File: config.mk
export PLATFORM = ihp-sg13g2
export DESIGN_NAME = fp16_div
export DESIGN_NICKNAME = d
export VERILOG_FILES = /design/src/rtl/fp16_div.sv
export SDC_FILE = /design/constraint.sdc
export NUM_CORES = 1
export LEC_CHECK = 0
export ABC_AREA = 1
export BUFFER_PORTS_ARGS = -buffer_cell sg13g2_buf_2
export CAP_MARGIN = 5
export CORE_UTILIZATION = 60
export CTS_CLUSTER_SIZE = 6
export DETAILED_ROUTE_END_ITERATION = 10
export PLACE_DENSITY = 0.92
export SYNTH_ARGS = -nofsm -noshare
export SYNTH_HDL_FRONTEND = slang
export SYNTH_SLANG_ARGS = --single-unit
File: constraint.sdc
create_clock -name clk -period 4.1 [get_ports clk]
set_input_delay 0.41 -clock clk [delete_from_list [all_inputs] [get_ports clk]]
set_output_delay 0.41 -clock clk [all_outputs]
set_load 0.05 [all_outputs]
File: src/rtl/fp16_div.sv
// ============================================================================
// Module   : fp16_div
// Purpose  : Sequential FP16 divider, one quotient bit per cycle, truncating.
// Revision : 1.0
// ============================================================================
`default_nettype none

module fp16_div (
    input  logic        clk,
    input  logic        rst,
    input  logic        start,
    input  logic [15:0] a,
    input  logic [15:0] b,
    output logic        busy,
    output logic        done,
    output logic [15:0] result,
    output logic        overflow,
    output logic        div_by_zero
);

    localparam logic [1:0] S_IDLE   = 2'd0;
    localparam logic [1:0] S_DIVIDE = 2'd1;
    localparam logic [1:0] S_NORM   = 2'd2;

    localparam logic [3:0]  c_LAST_ITER = 4'd11;
    localparam logic [15:0] c_QNAN      = 16'h7E00;
    localparam logic [14:0] c_INF_MAG   = 15'h7C00;

    logic [1:0]        r_state;
    logic [1:0]        w_next_state;

    logic              r_special;
    logic [15:0]       r_spec_res;
    logic              r_spec_ovf;
    logic              r_spec_dbz;
    logic              r_sign;
    logic signed [6:0] r_exp;
    logic [11:0]       r_rem;
    logic [10:0]       r_div;
    logic [11:0]       r_q;
    logic [3:0]        r_cnt;
    logic [15:0]       r_result;
    logic              r_ovf;
    logic              r_dbz;
    logic              r_done;

    // Operand classification on the live inputs; only used on the start edge.
    logic        w_a_zero;
    logic        w_b_zero;
    logic        w_a_inf;
    logic        w_b_inf;
    logic        w_in_sign;
    logic        w_special;
    logic [15:0] w_spec_res;
    logic        w_spec_ovf;
    logic        w_spec_dbz;

    assign w_a_zero  = (a[14:10] == 5'd0);
    assign w_b_zero  = (b[14:10] == 5'd0);
    assign w_a_inf   = (a[14:10] == 5'h1F);
    assign w_b_inf   = (b[14:10] == 5'h1F);
    assign w_in_sign = a[15] ^ b[15];

    always_comb begin
        w_special  = 1'b1;
        w_spec_res = 16'h0000;
        w_spec_ovf = 1'b0;
        w_spec_dbz = 1'b0;
        if (w_a_zero && w_b_zero) begin
            w_spec_res = c_QNAN;
            w_spec_dbz = 1'b1;
        end else if (w_b_zero) begin
            w_spec_res = {w_in_sign, c_INF_MAG};
            w_spec_dbz = 1'b1;
        end else if (w_a_inf && w_b_inf) begin
            w_spec_res = c_QNAN;
        end else if (w_a_inf) begin
            w_spec_res = {w_in_sign, c_INF_MAG};
            w_spec_ovf = 1'b1;
        end else if (w_a_zero || w_b_inf) begin
            w_spec_res = {w_in_sign, 15'h0000};
        end else begin
            w_special = 1'b0;
        end
    end

    // Restoring step: remainder stays below 2*divisor, so 12 bits suffice.
    logic        w_ge;
    logic [11:0] w_rem_next;

    assign w_ge       = (r_rem >= {1'b0, r_div});
    assign w_rem_next = w_ge ? (r_rem - {1'b0, r_div}) : r_rem;

    // ------------------------------------------------------------------ FSM
    always_ff @(posedge clk or posedge rst) begin
        if (rst) begin
            r_state <= S_IDLE;
        end else begin
            r_state <= w_next_state;
        end
    end

    always_comb begin
        w_next_state = r_state;
        case (r_state)
            S_IDLE: begin
                if (start) begin
                    w_next_state = w_special ? S_NORM : S_DIVIDE;
                end
            end
            S_DIVIDE: begin
                if (r_cnt == c_LAST_ITER) begin
                    w_next_state = S_NORM;
                end
            end
            S_NORM:  w_next_state = S_IDLE;
            default: w_next_state = S_IDLE;
        endcase
    end

    logic signed [6:0] w_norm_exp;
    logic [9:0]        w_mant;
    logic [15:0]       w_res;
    logic              w_ovf;
    logic              w_dbz;

    always_comb begin
        w_norm_exp = r_q[11] ? r_exp : (r_exp - 7'sd1);
        w_mant     = r_q[11] ? r_q[10:1] : r_q[9:0];
        w_res      = {r_sign, w_norm_exp[4:0], w_mant};
        w_ovf      = 1'b0;
        w_dbz      = 1'b0;
        if (r_special) begin
            w_res = r_spec_res;
            w_ovf = r_spec_ovf;
            w_dbz = r_spec_dbz;
        end else if (w_norm_exp >= 7'sd31) begin
            w_res = {r_sign, c_INF_MAG};
            w_ovf = 1'b1;
        end else if (w_norm_exp <= 7'sd0) begin
            w_res = {r_sign, 15'h0000};
        end
    end

    // ------------------------------------------------------------- Datapath
    always_ff @(posedge clk or posedge rst) begin
        if (rst) begin
            r_special  <= 1'b0;
            r_spec_res <= 16'h0000;
            r_spec_ovf <= 1'b0;
            r_spec_dbz <= 1'b0;
            r_sign     <= 1'b0;
            r_exp      <= 7'sd0;
            r_rem      <= 12'd0;
            r_div      <= 11'd0;
            r_q        <= 12'd0;
            r_cnt      <= 4'd0;
            r_result   <= 16'h0000;
            r_ovf      <= 1'b0;
            r_dbz      <= 1'b0;
            r_done     <= 1'b0;
        end else begin
            r_done <= 1'b0;
            case (r_state)
                S_IDLE: begin
                    if (start) begin
                        r_special  <= w_special;
                        r_spec_res <= w_spec_res;
                        r_spec_ovf <= w_spec_ovf;
                        r_spec_dbz <= w_spec_dbz;
                        r_sign     <= w_in_sign;
                        r_exp      <= $signed({2'b00, a[14:10]}) - $signed({2'b00, b[14:10]}) + 7'sd15;
                        r_rem      <= {2'b01, a[9:0]};
                        r_div      <= {1'b1, b[9:0]};
                        r_q        <= 12'd0;
                        r_cnt      <= 4'd0;
                    end
                end
                S_DIVIDE: begin
                    r_q   <= {r_q[10:0], w_ge};
                    r_rem <= {w_rem_next[10:0], 1'b0};
                    r_cnt <= r_cnt + 4'd1;
                end
                S_NORM: begin
                    r_result <= w_res;
                    r_ovf    <= w_ovf;
                    r_dbz    <= w_dbz;
                    r_done   <= 1'b1;
                end
                default: ;
            endcase
        end
    end

    assign busy        = (r_state != S_IDLE);
    assign done        = r_done;
    assign result      = r_result;
    assign overflow    = r_ovf;
    assign div_by_zero = r_dbz;

endmodule

`default_nettype wire

==> metrics.md, run 1 <==
| Metric | Value |
|---|---|
| Max Fclk | a little under 0.5 GHz |
| Sequential fraction of the synthesis area | about 49% |
| Total Die Area | approximately 0.021 sq mm |
| TritonCTS clock tree | done |
| Number of cells upsized or downsized after cts | 0 |
| Clock transition at path regs | around 0.030 ns |
| Yosys top cell area share | 49.4% |
| Synthesized Nets | between 500 and 600 |
| Maximum number of pins on one net before global-route repair | 17 |
| Post-layout worst setup margin | between 2 and 2.5 ns |
| CTS max path bufs | 2 |
| Layout area overhead | 12.8% |
| Num ports | 55 |
| Final period utilization | about half |
| Source-to-sink clock delay at the later pin of the worst-skew pair | around 0.33 ns |
| Post-cts hold buffer count | 0 |
| Mapped Area | approximately 0.0073 sq mm |
| Worst hold path type | input pin to register |
| Static Leakage | between 200 and 300 nW |
| Setup WS pre-CTS | roughly 2.1 ns |
| Most common library cell in the layout ignoring fill and taps | sg13g2_dfrbpq_1 |
| Die H | about 150 um |
| Number of tap instances | 0 |
| Peak supply drop | 5200 uV |
| Initial core utilization | between 60% and 70% |
| Max-cap violations | 0 |
| Placed wire-length estimate | roughly 10000 um |
| Worst-margin pin slew | 0.281 ns |
| Type of origin of the critical path | register |
| Unrepaired setup endpoints after global routing | false |
| Total cell area at the placement stage | between 0.007 and 0.008 sq mm |
| CP Class | register to register |
| Post-DR wirelength/cell | about 22 um |
| Largest stage delay on the critical path | between 0.2 and 0.25 ns |
| Post-Synthesis Mean Instance Area | 14.6 sq um |
| Via-to-Cell Ratio | between 6 and 7 |
| Post-CTS setup buffers | 0 |
| Instance count of the mapped netlist | around 500 |
| Residual DRC | 0 |
| Number of clock sinks seen by CTS | between 70 and 80 |
| Number of global-route vias before repair | ~3,700 |
| Count of warnings emitted by yosys | 1 |
| Vias after detailed routing | between 3,000 and 4,000 |
| Run status | finished, violations left |
| Chip width | roughly 150 um |
| Crit Path Max Fanout | 8 |
| Proportion of layout cells with a drive suffix above 1 | 14.0% |
| Post-layout instance area | 0.00827 sq mm |
| Data required time at the worst endpoint | approximately 4.3 ns |
| Detailed Route Iter0 Violations | between 300 and 400 |
| Time the worst path needs with I/O delays and setup | roughly 2.1 ns |
| Relative slew slack | about nine tenths |
| Router iterations before antenna repair | 4 |
| Number of nets in the final layout | slightly above 600 |
| Placeable core region | between 0.01 and 0.015 sq mm |
| Number of H-tree levels | 4 |
| Count of final max-slew check failures | 0 |
| Initial antenna violation count | 0 |
| Aggregate routed wire length | ~13,000 um |
| First-pass GRT wire length | 22,200 um |
| Synth unique cells | 28 |
| Total clock buffers created by CTS | 17 |
| Library cell used as clock root buffer | sg13g2_buf_4 |
| Cell accounting for the most synthesized area | sg13g2_dfrbpq_1 |
| Setup violations, final | 0 |
| Worst path arrival time | 2.29 ns |
| Gpl congestion | a little under 0.5 |
| Total negative slack for setup checks | 0 ns |
| Top area cells in the synthesized netlist | sg13g2_dfrbpq_1 (49%), sg13g2_o21ai_1 (7.5%), sg13g2_nand2_1 (7.1%) |
| Layout Skew | 0.00449 ns |
| Most frequent cell on the critical path | sg13g2_nand2_2 |
| Violated checks | max-fanout violations |
| Cells along the critical path | xnor2_1 -> nor2b_2 -> nor2b_2 -> nand2_2 -> nand3_1 -> nand2_2 -> nand3_1 -> nand2_2 -> nand3_1 -> nand2_2 -> nand3_1 -> nand2_2 -> buf_1 -> buf_1 -> nand2_1 -> nand2_1 -> nand3_1 -> nand2_2 -> nand2_2 |
| Count of buffers from port buffering | 54 |
| Pwr Density | roughly 370 mW/mm^2 |
| Count of placed standard cells in the final layout, fillers left out | 591 |
| Remaining antenna violation count | 0 |
| R2R cell count | 19 |
| Fin. Hold Viols | 0 |
| Post-Place Cells | approximately 570 |
| Global router's overall resource usage | roughly 9% |
| Endpoint class of the critical path | register |
| Critical-path top delay cell | sg13g2_dfrbpq_1 |
| Flop and latch count out of synthesis | between 70 and 80 |
| Number of max-fanout violations in the final report | 1 |
| Std cell rows | 28 |
| Highest-count cells in the layout ignoring fill and taps | sg13g2_dfrbpq_1 (74), sg13g2_nand2_1 (72), sg13g2_inv_1 (70) |
| Global route total overflow | 0 |
| Ant diodes | 0 |
| Hold Crit Depth | 3 |
[cell type report]
class / count / area (sq um)
Sequential cell: 74 / 3630
Fill cell: 523 / 3360
Multi-Input combinational cell: 338 / 3110
Timing Repair Buffer: 90 / 751
Clock buffer: 17 / 392
Inverter: 66 / 363
Clock inverter: 6 / 32.7
[metrics by stage]
stage / utilization [%] / total power [mW] / hold slack, ns
6_report: 71.1 / 3.05 / 0.240
2_1_floorplan: - / 2.33 / 0.262
5_1_grt: 71.1 / 3.25 / 0.211
4_1_cts: 71.1 / 3.05 / 0.223
3_5_place_dp: 67.5 / 2.54 / 0.281
3_3_place_gp: 67.5 / 2.49 / 0.274
[synthesized netlist by cell type]
cell type / instances
sg13g2_a21o_1: 3
sg13g2_a21oi_1: 49
sg13g2_a21oi_2: 1
sg13g2_a221oi_1: 1
sg13g2_a22oi_1: 11
sg13g2_and2_1: 6
sg13g2_and3_1: 1
sg13g2_buf_1: 16
sg13g2_buf_2: 2
sg13g2_buf_4: 2
sg13g2_buf_8: 3
sg13g2_dfrbpq_1: 74
sg13g2_inv_1: 64
sg13g2_inv_2: 2
sg13g2_mux2_1: 4
sg13g2_nand2_1: 72
sg13g2_nand2_2: 7
sg13g2_nand2b_1: 15
sg13g2_nand3_1: 13
sg13g2_nand4_1: 3
sg13g2_nor2_1: 47
sg13g2_nor2b_1: 6
sg13g2_nor2b_2: 2
sg13g2_nor3_1: 6
sg13g2_nor4_1: 3
sg13g2_o21ai_1: 61
sg13g2_xnor2_1: 20
sg13g2_xor2_1: 7
[path summary, 6_finish.rpt]
kind	from	slack, ns	endpoint
max reg2reg	r_div[2]	2.04	r_rem[1]
min reg2reg	r_cnt[2]	0.29	r_cnt[2]
min in group asynchronous	rst	0.42	result[12]
max	r_div[2]	2.04	r_rem[1]
max in group asynchronous	rst	2.92	r_cnt[3]
min	b[4]	0.24	r_div[4]
[critical path, delay by kind of cell (launching register included)]
kind | cells | cell delay, ns
flip-flops | 1 | 0.22
buffers and inverters | 2 | 0.38
AND/OR/NAND/NOR | 16 | 1.23
XOR/XNOR | 1 | 0.13
[layer usage]
layer / up-vias / part of all wire (%) / routed length, um / track usage (%)
Metal1: 1859 / - / - / -
Metal2: 1619 / 54 / 7110 / 23.5
Metal3: 111 / 41 / 5440 / 13.3
Metal4: 5 / 4.6 / 600 / 0.413
Metal5: - / 0.17 / 23 / 0
[sequential cells by signal (all words and copies together) (netlist names)]
| signal | flops |
|---|---|
| r_sign | 1 |
| r_spec_dbz | 1 |
| r_special | 1 |
| r_exp | 7 |
| result | 16 |
| r_spec_res | 3 |
| div_by_zero | 1 |
| overflow | 1 |
| done | 1 |
| r_rem | 12 |
| r_state | 2 |
| r_div | 11 |
| r_spec_ovf | 1 |
| r_cnt | 4 |
| r_q | 12 |
[cells by family (layout without fill, tap and decap cells)]
family	count (synthesis)	after routing	share of synthesized area [%]
flip-flops	74	74	49.4
AO/OA/AOI/OAI	126	126	16.2
buffers and inverters	89	179	8.14
multiplexers	4	4	0.990
XOR/XNOR	27	27	5.35
AND/OR/NAND/NOR	181	181	19.9
[power breakdown]
| part | switching (mW) | internal [mW] |
|---|---|---|
| sequential | 0.128 | 1.35 |
| clock | 0.189 | 0.298 |
| combinational | 0.676 | 0.405 |
| total | 0.994 | 2.06 |
(Power assumes the default switching activity.)
==> run 2, diff against run 1 <==
- ABC_AREA: 1 -> 0
- CORE_UTILIZATION: 60 -> 58
- PLACE_DENSITY: 0.92 -> 0.89
- clock period: 4.1 -> 1.98 ns (I/O delays scaled with it)
==> metrics.md, run 2 <==
| Metric | Value |
|---|---|
| Chip width | 149 um (was 146 um) |
| Instance count of the mapped netlist | 476 (was 501) |
| Number of global-route vias before repair | 3,443 (was 3,708) |
| Most numerous cell types in the synthesized netlist | sg13g2_dfrbpq_1 (74), sg13g2_inv_1 (55), sg13g2_o21ai_1 (42) (was sg13g2_dfrbpq_1 (74), sg13g2_nand2_1 (72), sg13g2_inv_1 (64)) |
| Max Fclk | 0.555 GHz (was 0.485 GHz) |
| Vias after detailed routing | 3,556 (was 3,594) |
| Crit Path Max Fanout | 7 (was 8) |
| Number of cells upsized or downsized after cts | 0 (unchanged) |
| First-pass GRT wire length | 21,100 um (was 22,200 um) |
| Ant diodes | 0 (unchanged) |
| Total cell area at the placement stage | 0.00808 sq mm (was 0.00785 sq mm) |
| Metal3 WL | 5620 um (was 5440 um) |
| Type of origin of the critical path | register (unchanged) |
| Total Die Area | 0.0223 sq mm (was 0.0212 sq mm) |
| Worst hold path type | input pin to register (unchanged) |
| Detail Route Metal4 WL | 509 um (was 600 um) |
| Post-DR wirelength/cell | 23.6 um (was 22.3 um) |
| Clock transition at path regs | 0.03 ns (about the same) |
| Fin. Hold Viols | 0 (unchanged) |
| Highest-count cells in the layout ignoring fill and taps | sg13g2_dfrbpq_1 (74), sg13g2_inv_1 (61), sg13g2_buf_2 (57) (was sg13g2_dfrbpq_1 (74), sg13g2_nand2_1 (72), sg13g2_inv_1 (70)) |
| Final period utilization | 91.0% (was 50.3%) |
| Residual DRC | 0 (unchanged) |
| Placed wire-length estimate | 10,300 um (was 9950 um) |
| Number of clock sinks seen by CTS | 74 (unchanged) |
| Unrepaired setup endpoints after global routing | false (unchanged) |
| Pwr Density | 773 mW/mm^2 (was 369 mW/mm^2) |
| Post-CTS setup buffers | 0 (unchanged) |
| Post-Synthesis Mean Instance Area | 16.0 sq um (was 14.6 sq um) |
| Finished Core Util | 68.2% (was 71.1%) |
| Initial core utilization | 60.9% (was 63.0%) |
| Mapped Area | 0.00759 sq mm (was 0.00733 sq mm) |
| Yosys top cell area share | 47.7% (was 49.4%) |
| Max-cap violations | 0 (unchanged) |
| Count of final max-slew check failures | 0 (unchanged) |
| Worst path arrival time | 2.01 ns (was 2.29 ns) |
| Routed length on Metal2 | 6960 um (was 7110 um) |
| TritonCTS clock tree | done (unchanged) |
| Num ports | 55 (unchanged) |
| Run status | finished, violations left (unchanged) |
| Total clock buffers created by CTS | 17 (unchanged) |
| Data required time at the worst endpoint | 2.19 ns (was 4.32 ns) |
| Placeable core region | 0.0125 sq mm (was 0.0116 sq mm) |
| CTS max path bufs | 2 (unchanged) |
| Die H | 149 um (was 146 um) |
| Global route total overflow | 0 (unchanged) |
| Via-to-Cell Ratio | 6.38 (was 6.08) |
| Endpoint class of the critical path | register (unchanged) |
| Flip-flop count of the largest register after layout | 16 (unchanged) |
| Aggregate routed wire length | 13,100 um (was 13,200 um) |
| Library cell used as clock root buffer | sg13g2_buf_4 (unchanged) |
| Flop and latch count out of synthesis | 74 (unchanged) |
| Synth unique cells | 33 (was 28) |
| Worst-margin pin slew | 0.359 ns (was 0.281 ns) |
| Number of nets in the final layout | 588 (was 622) |
| Top area cells in the synthesized netlist | sg13g2_dfrbpq_1 (48%), sg13g2_mux2_1 (5.7%), sg13g2_o21ai_1 (5.0%) (was sg13g2_dfrbpq_1 (49%), sg13g2_o21ai_1 (7.5%), sg13g2_nand2_1 (7.1%)) |
| Number of max-fanout violations in the final report | 1 (unchanged) |
| Cell accounting for the most synthesized area | sg13g2_dfrbpq_1 (unchanged) |
| Count of warnings emitted by yosys | 1 (unchanged) |
| Count of buffers from port buffering | 54 (unchanged) |
| Setup violations, final | 0 (unchanged) |
| Source-to-sink clock delay at the later pin of the worst-skew pair | 0.33 ns (about the same) |
| Remaining antenna violation count | 0 (unchanged) |
| Most used standard cell by instance count after synthesis | sg13g2_dfrbpq_1 (unchanged) |
| CP Class | register to register (unchanged) |
| Violated checks | max-fanout violations (unchanged) |
| Post-layout instance area | 0.00850 sq mm (was 0.00827 sq mm) |
| Initial antenna violation count | 0 (unchanged) |
| Total negative slack for setup checks | 0 ns (unchanged) |
| Static Leakage | 299 nW (was 266 nW) |
| Router iterations before antenna repair | 4 (unchanged) |
| Std cell rows | 29 (was 28) |
| Sequential fraction of the synthesis area | 47.7% (was 49.4%) |
| Relative slew slack | 85.7% (was 88.8%) |
| Post-cts hold buffer count | 0 (unchanged) |
| Proportion of layout cells with a drive suffix above 1 | 14.0% (about the same) |
| Layout Skew | 0.00340 ns (was 0.00449 ns) |
| Total Power | 6.57 mW (was 3.05 mW) |
| Number of tap instances | 0 (unchanged) |
| Synthesized Nets | 511 (was 536) |
| Time the worst path needs with I/O delays and setup | 1.80 ns (was 2.06 ns) |
| Multi-input gate area | 0.00341 sq mm (was 0.00311 sq mm) |
| Most common library cell in the layout ignoring fill and taps | sg13g2_dfrbpq_1 (unchanged) |
| Maximum number of pins on one net before global-route repair | 17 (unchanged) |
| Fillers | 607 (was 523) |
| Detailed Route Iter0 Violations | 250 (was 338) |
| Layout area overhead | 12.0% (was 12.8%) |
| Area taken by flip-flops and latches | 0.00363 sq mm (unchanged) |
| Global router's overall resource usage | 8.27% (was 8.98%) |
| Peak supply drop | 9430 uV (was 5200 uV) |
| Number of H-tree levels | 4 (unchanged) |
| Gpl congestion | 0.505 (was 0.497) |
| Most frequently used flop master after synthesis | sg13g2_dfrbpq_1 (unchanged) |
[run 2: changes by cell type after synthesis, moves of 11 or more]
| cell | change |
|---|---|
| sg13g2_nand2_1 | -41 |
| sg13g2_nor2_1 | -25 |
| sg13g2_a21oi_1 | -24 |
| sg13g2_a22oi_1 | +21 |
| sg13g2_mux2_1 | +20 |
| sg13g2_o21ai_1 | -19 |
| sg13g2_and3_1 | +11 |
| sg13g2_nor3_1 | +11 |
[run 2: path summary, 6_finish.rpt]
check	from	to	slack [ns]	cells after the start
max	r_div[1]	r_rem[4]	0.18	9
min	a[0]	r_rem[0]	0.05	3
max reg2reg	r_div[1]	r_rem[4]	0.18	9
min reg2reg	result[14]	result[14]	0.29	2
max in group asynchronous	rst	result[2]	1.18	5
min in group asynchronous	rst	r_exp[1]	0.17	2
[run 2: area by class of cell]
cell class,count,area share [%]
Clock buffer,17,4.61
Timing Repair Buffer,88,8.73
Inverter,55,3.52
Clock inverter,6,0.384
Multi-Input combinational cell,317,40.1
Sequential cell,74,42.6
[run 2: logic make-up after synthesis]
family | after synthesis | synth area share, %
compound gates | 115 | 15.5
buf+inv | 85 | 7.34
simple gates | 154 | 19.1
mux | 24 | 5.74
xor+xnor | 24 | 4.59
flops | 74 | 47.7
[run 2: stage by stage]
step / hold WS (ns) / setup slack (ns) / std cells
4_1_cts: 0.0320 / 0.217 / 557
3_3_place_gp: 0.274 / 0.342 / 534
2_1_floorplan: 0.263 / 0.286 / 476
5_1_grt: 0.0252 / 0.0383 / 557
3_5_place_dp: 0.282 / 0.246 / 534
6_report: 0.0496 / 0.178 / 557
[run 2: critical path: stages (launching register included)]
cell,delay [ns]
sg13g2_dfrbpq_1,0.21
sg13g2_nand2b_1,0.12
sg13g2_a221oi_1,0.22
sg13g2_o21ai_1,0.24
sg13g2_or3_1,0.24
sg13g2_and4_1,0.15
sg13g2_buf_1,0.15
sg13g2_nor3_1,0.17
sg13g2_xnor2_1,0.12
sg13g2_o21ai_1,0.06
[run 2: per-layer routing]
layer	up-vias	global-route usage (%)	share of wire, %
Metal1	1860	-	-
Metal2	1583	21.0	53
Metal3	109	13.0	43
Metal4	4	0	3.9
Metal5	-	0	0.18
[run 2: where the power goes]
group	switching (mW)	internal [mW]
clock	0.392	0.617
sequential	0.338	2.81
combinational	1.41	1.01
==> run 3, diff against run 2 <==
- CORE_ASPECT_RATIO: unset -> 1.2
==> metrics.md, run 3 (synthesis gave the netlist of run 2 again) <==
| Metric | Value |
|---|---|
| TritonCTS clock tree | done (unchanged) |
| Endpoint class of the critical path | register (unchanged) |
| Count of buffers from port buffering | 54 (unchanged) |
| First-pass GRT wire length | 22,400 um (was 21,100 um) |
| Residual DRC | 0 (unchanged) |
| Post-DR wirelength/cell | 25.0 um (was 23.6 um) |
| Gpl congestion | 0.526 (was 0.505) |
| Max Fclk | 0.548 GHz (was 0.555 GHz) |
| Count of final max-slew check failures | 0 (unchanged) |
| Combinational share of power | 37.2% (was 36.8%) |
| Fillers | 597 (was 607) |
| Global router's overall resource usage | 8.70% (was 8.27%) |
| Initial core utilization | 60.3% (was 60.9%) |
| Number of tap instances | 0 (unchanged) |
| Worst min-delay path endpoint | r_div[5] (was r_rem[0]) |
| Max-cap violations | 0 (unchanged) |
| Hold Crit Depth | 2 (was 3) |
| Vias after detailed routing | 3,684 (was 3,556) |
| Chip width | 139 um (was 149 um) |
| Endpoint of the worst-slack reg-to-reg timing path | r_rem[2] (was r_rem[4]) |
| Total negative slack for setup checks | 0 ns (unchanged) |
| Part of the power in the clock network | 15.3% (was 15.4%) |
| Pwr Density | 779 mW/mm^2 (was 773 mW/mm^2) |
| Switching part of the total | 33.0% (was 32.5%) |
| Remaining antenna violation count | 0 (unchanged) |
| Post-cts hold buffer count | 0 (unchanged) |
| Detailed Route Iter0 Violations | 308 (was 250) |
| Post-Place Cells | 535 (was 534) |
| Critical-path top delay cell | sg13g2_a221oi_1 (was sg13g2_o21ai_1) |
| Fin. Hold Viols | 0 (unchanged) |
| Worst hold path type | input pin to register (unchanged) |
| Proportion of layout cells with a drive suffix above 1 | 13.4% (was 14.0%) |
| Total Power | 6.63 mW (was 6.57 mW) |
| CTS max path bufs | 2 (unchanged) |
| Number of H-tree levels | 4 (unchanged) |
| Peak supply drop | 6410 uV (was 9430 uV) |
| Source-to-sink clock delay at the later pin of the worst-skew pair | 0.33 ns (about the same) |
| Aggregate routed wire length | 14,000 um (was 13,100 um) |
| Sequential share of power | 47.5% (was 47.9%) |
| Die H | 160 um (was 149 um) |
| Unrepaired setup endpoints after global routing | false (unchanged) |
| Highest-count cells in the layout ignoring fill and taps | sg13g2_dfrbpq_1 (74), sg13g2_inv_1 (61), sg13g2_buf_2 (54) (was sg13g2_dfrbpq_1 (74), sg13g2_inv_1 (61), sg13g2_buf_2 (57)) |
| Most common library cell in the layout ignoring fill and taps | sg13g2_dfrbpq_1 (unchanged) |
| Final period utilization | 92.2% (was 91.0%) |
| Cells along the critical path | nand2b_1 -> a221oi_1 -> o21ai_1 -> or3_1 -> and4_1 -> buf_1 -> nor3_1 -> xnor2_1 -> o21ai_1 (unchanged) |
| CP Class | register to register (unchanged) |
| Hold Slack | 0.0566 ns (was 0.0496 ns) |
| Hold Crit Start | b[5] (was a[0]) |
| Time the worst path needs with I/O delays and setup | 1.83 ns (was 1.80 ns) |
| Router iterations before antenna repair | 4 (unchanged) |
| Ant diodes | 0 (unchanged) |
| Violated checks | max-fanout violations (unchanged) |
| Std cell rows | 32 (was 29) |
| Setup violations, final | 0 (unchanged) |
| Total clock buffers created by CTS | 17 (unchanged) |
| Maximum number of pins on one net before global-route repair | 17 (unchanged) |
| Library cell used as clock root buffer | sg13g2_buf_4 (unchanged) |
| Num ports | 55 (unchanged) |
| Run status | finished, violations left (unchanged) |
| Total Die Area | 0.0224 sq mm (was 0.0223 sq mm) |
| Setup slack on the worst flop-to-flop path | 0.15 ns (was 0.18 ns) |
| Switching power of the nets | 2.19 mW (was 2.14 mW) |
| Relative slew slack | 85.6% (was 85.7%) |
| Layout Skew | 0.00347 ns (was 0.00340 ns) |
| Via-to-Cell Ratio | 6.59 (was 6.38) |
| Worst path arrival time | 2.03 ns (was 2.01 ns) |
| Count of placed standard cells in the final layout, fillers left out | 559 (was 557) |
| Placed wire-length estimate | 10,800 um (was 10,300 um) |
| Crit Path Max Fanout | 7 (unchanged) |
| Reg-to-Reg Start | r_rem[1] (was r_div[1]) |
| Data required time at the worst endpoint | 2.19 ns (about the same) |
| Initial antenna violation count | 0 (unchanged) |
| Placeable core region | 0.0126 sq mm (was 0.0125 sq mm) |
| Flip-flop count of the largest register after layout | 16 (unchanged) |
| Layout area overhead | 12.1% (was 12.0%) |
| Number of nets in the final layout | 590 (was 588) |
| R2R cell count | 9 (unchanged) |
| Type of origin of the critical path | register (unchanged) |
| Most frequent cell on the critical path | sg13g2_o21ai_1 (unchanged) |
| Global route total overflow | 0 (unchanged) |
| Clock transition at path regs | 0.03 ns (about the same) |
| Number of clock sinks seen by CTS | 74 (unchanged) |
| Internal cell power | 4.44 mW (about the same) |
| Static Leakage | 308 nW (was 299 nW) |
| Largest stage delay on the critical path | 0.25 ns (was 0.24 ns) |
| Worst-margin pin slew | 0.361 ns (was 0.359 ns) |
| Number of global-route vias before repair | 3,607 (was 3,443) |
| Number of max-fanout violations in the final report | 1 (unchanged) |
run 3: cell count changes in the layout (fill, tap and decap cells not counted), sizes merged:
cell  before  now
buf      105  107
run 3: power groups by stage:
stage	combinational (mW)	clock [mW]	sequential [mW]
6_report	2.47	1.01	3.15
5_1_grt	2.72	1.09	3.20
4_1_cts	2.44	1.03	3.15
3_5_place_dp	2.42	0	3.17
3_3_place_gp	2.32	0	3.14
2_1_floorplan	1.82	0	3.23
run 3: worst max path at each step:
stage | startpoint | endpoint | cells after the start
after floorplan | rst | div_by_zero | 1
after global placement | r_div[1] | r_rem[1] | 9
after detailed placement | r_div[1] | r_rem[4] | 9
after CTS | r_div[1] | r_rem[4] | 9
after global routing | r_rem[1] | r_rem[1] | 9
final | r_rem[1] | r_rem[2] | 9
run 3: timing repair:
action                     in CTS  in global routing
setup buffers                   0                  1
setup endpoints to repair       0                  1
resized for setup               0                  0
run 3: metal layers:
metal / vias up / routed length [um] / track usage, %
Metal2: 1678 / 7860 / 24.2
Metal1: 1865 / - / -
Metal5: - / 99 / 0.192
Metal3: 133 / 5240 / 11.5
Metal4: 8 / 798 / 0.453
run 3: per-stage QoR:
| step | util (%) | cell area, sq um | setup slack, ns |
|---|---|---|---|
| after floorplan | - | 7590 | 0.286 |
| after global placement | 64.1 | 8080 | 0.323 |
| after detailed placement | 64.1 | 8080 | 0.188 |
| after CTS | 67.5 | 8500 | 0.177 |
| after global routing | 67.6 | 8510 | 0.00233 |
| final | 67.6 | 8510 | 0.154 |
run 3: area by class of cell:
class | instances | area [sq um] | share of cell area (%)
Timing Repair Buffer | 90 | 751 | 8.83
Clock inverter | 6 | 32.7 | 0.384
Sequential cell | 74 | 3630 | 42.6
Clock buffer | 17 | 392 | 4.60
Multi-Input combinational cell | 317 | 3410 | 40.1
Inverter | 55 | 299 | 3.52
run 3: critical path, delay by kind of cell, from the launching register on:
family	cells	cell delay, ns
xor gates and xnor gates	1	0.13
buffers and inverters	1	0.15
and+or+nand+nor	4	0.63
DFF	1	0.22
AOI/OAI and AO/OA	3	0.57
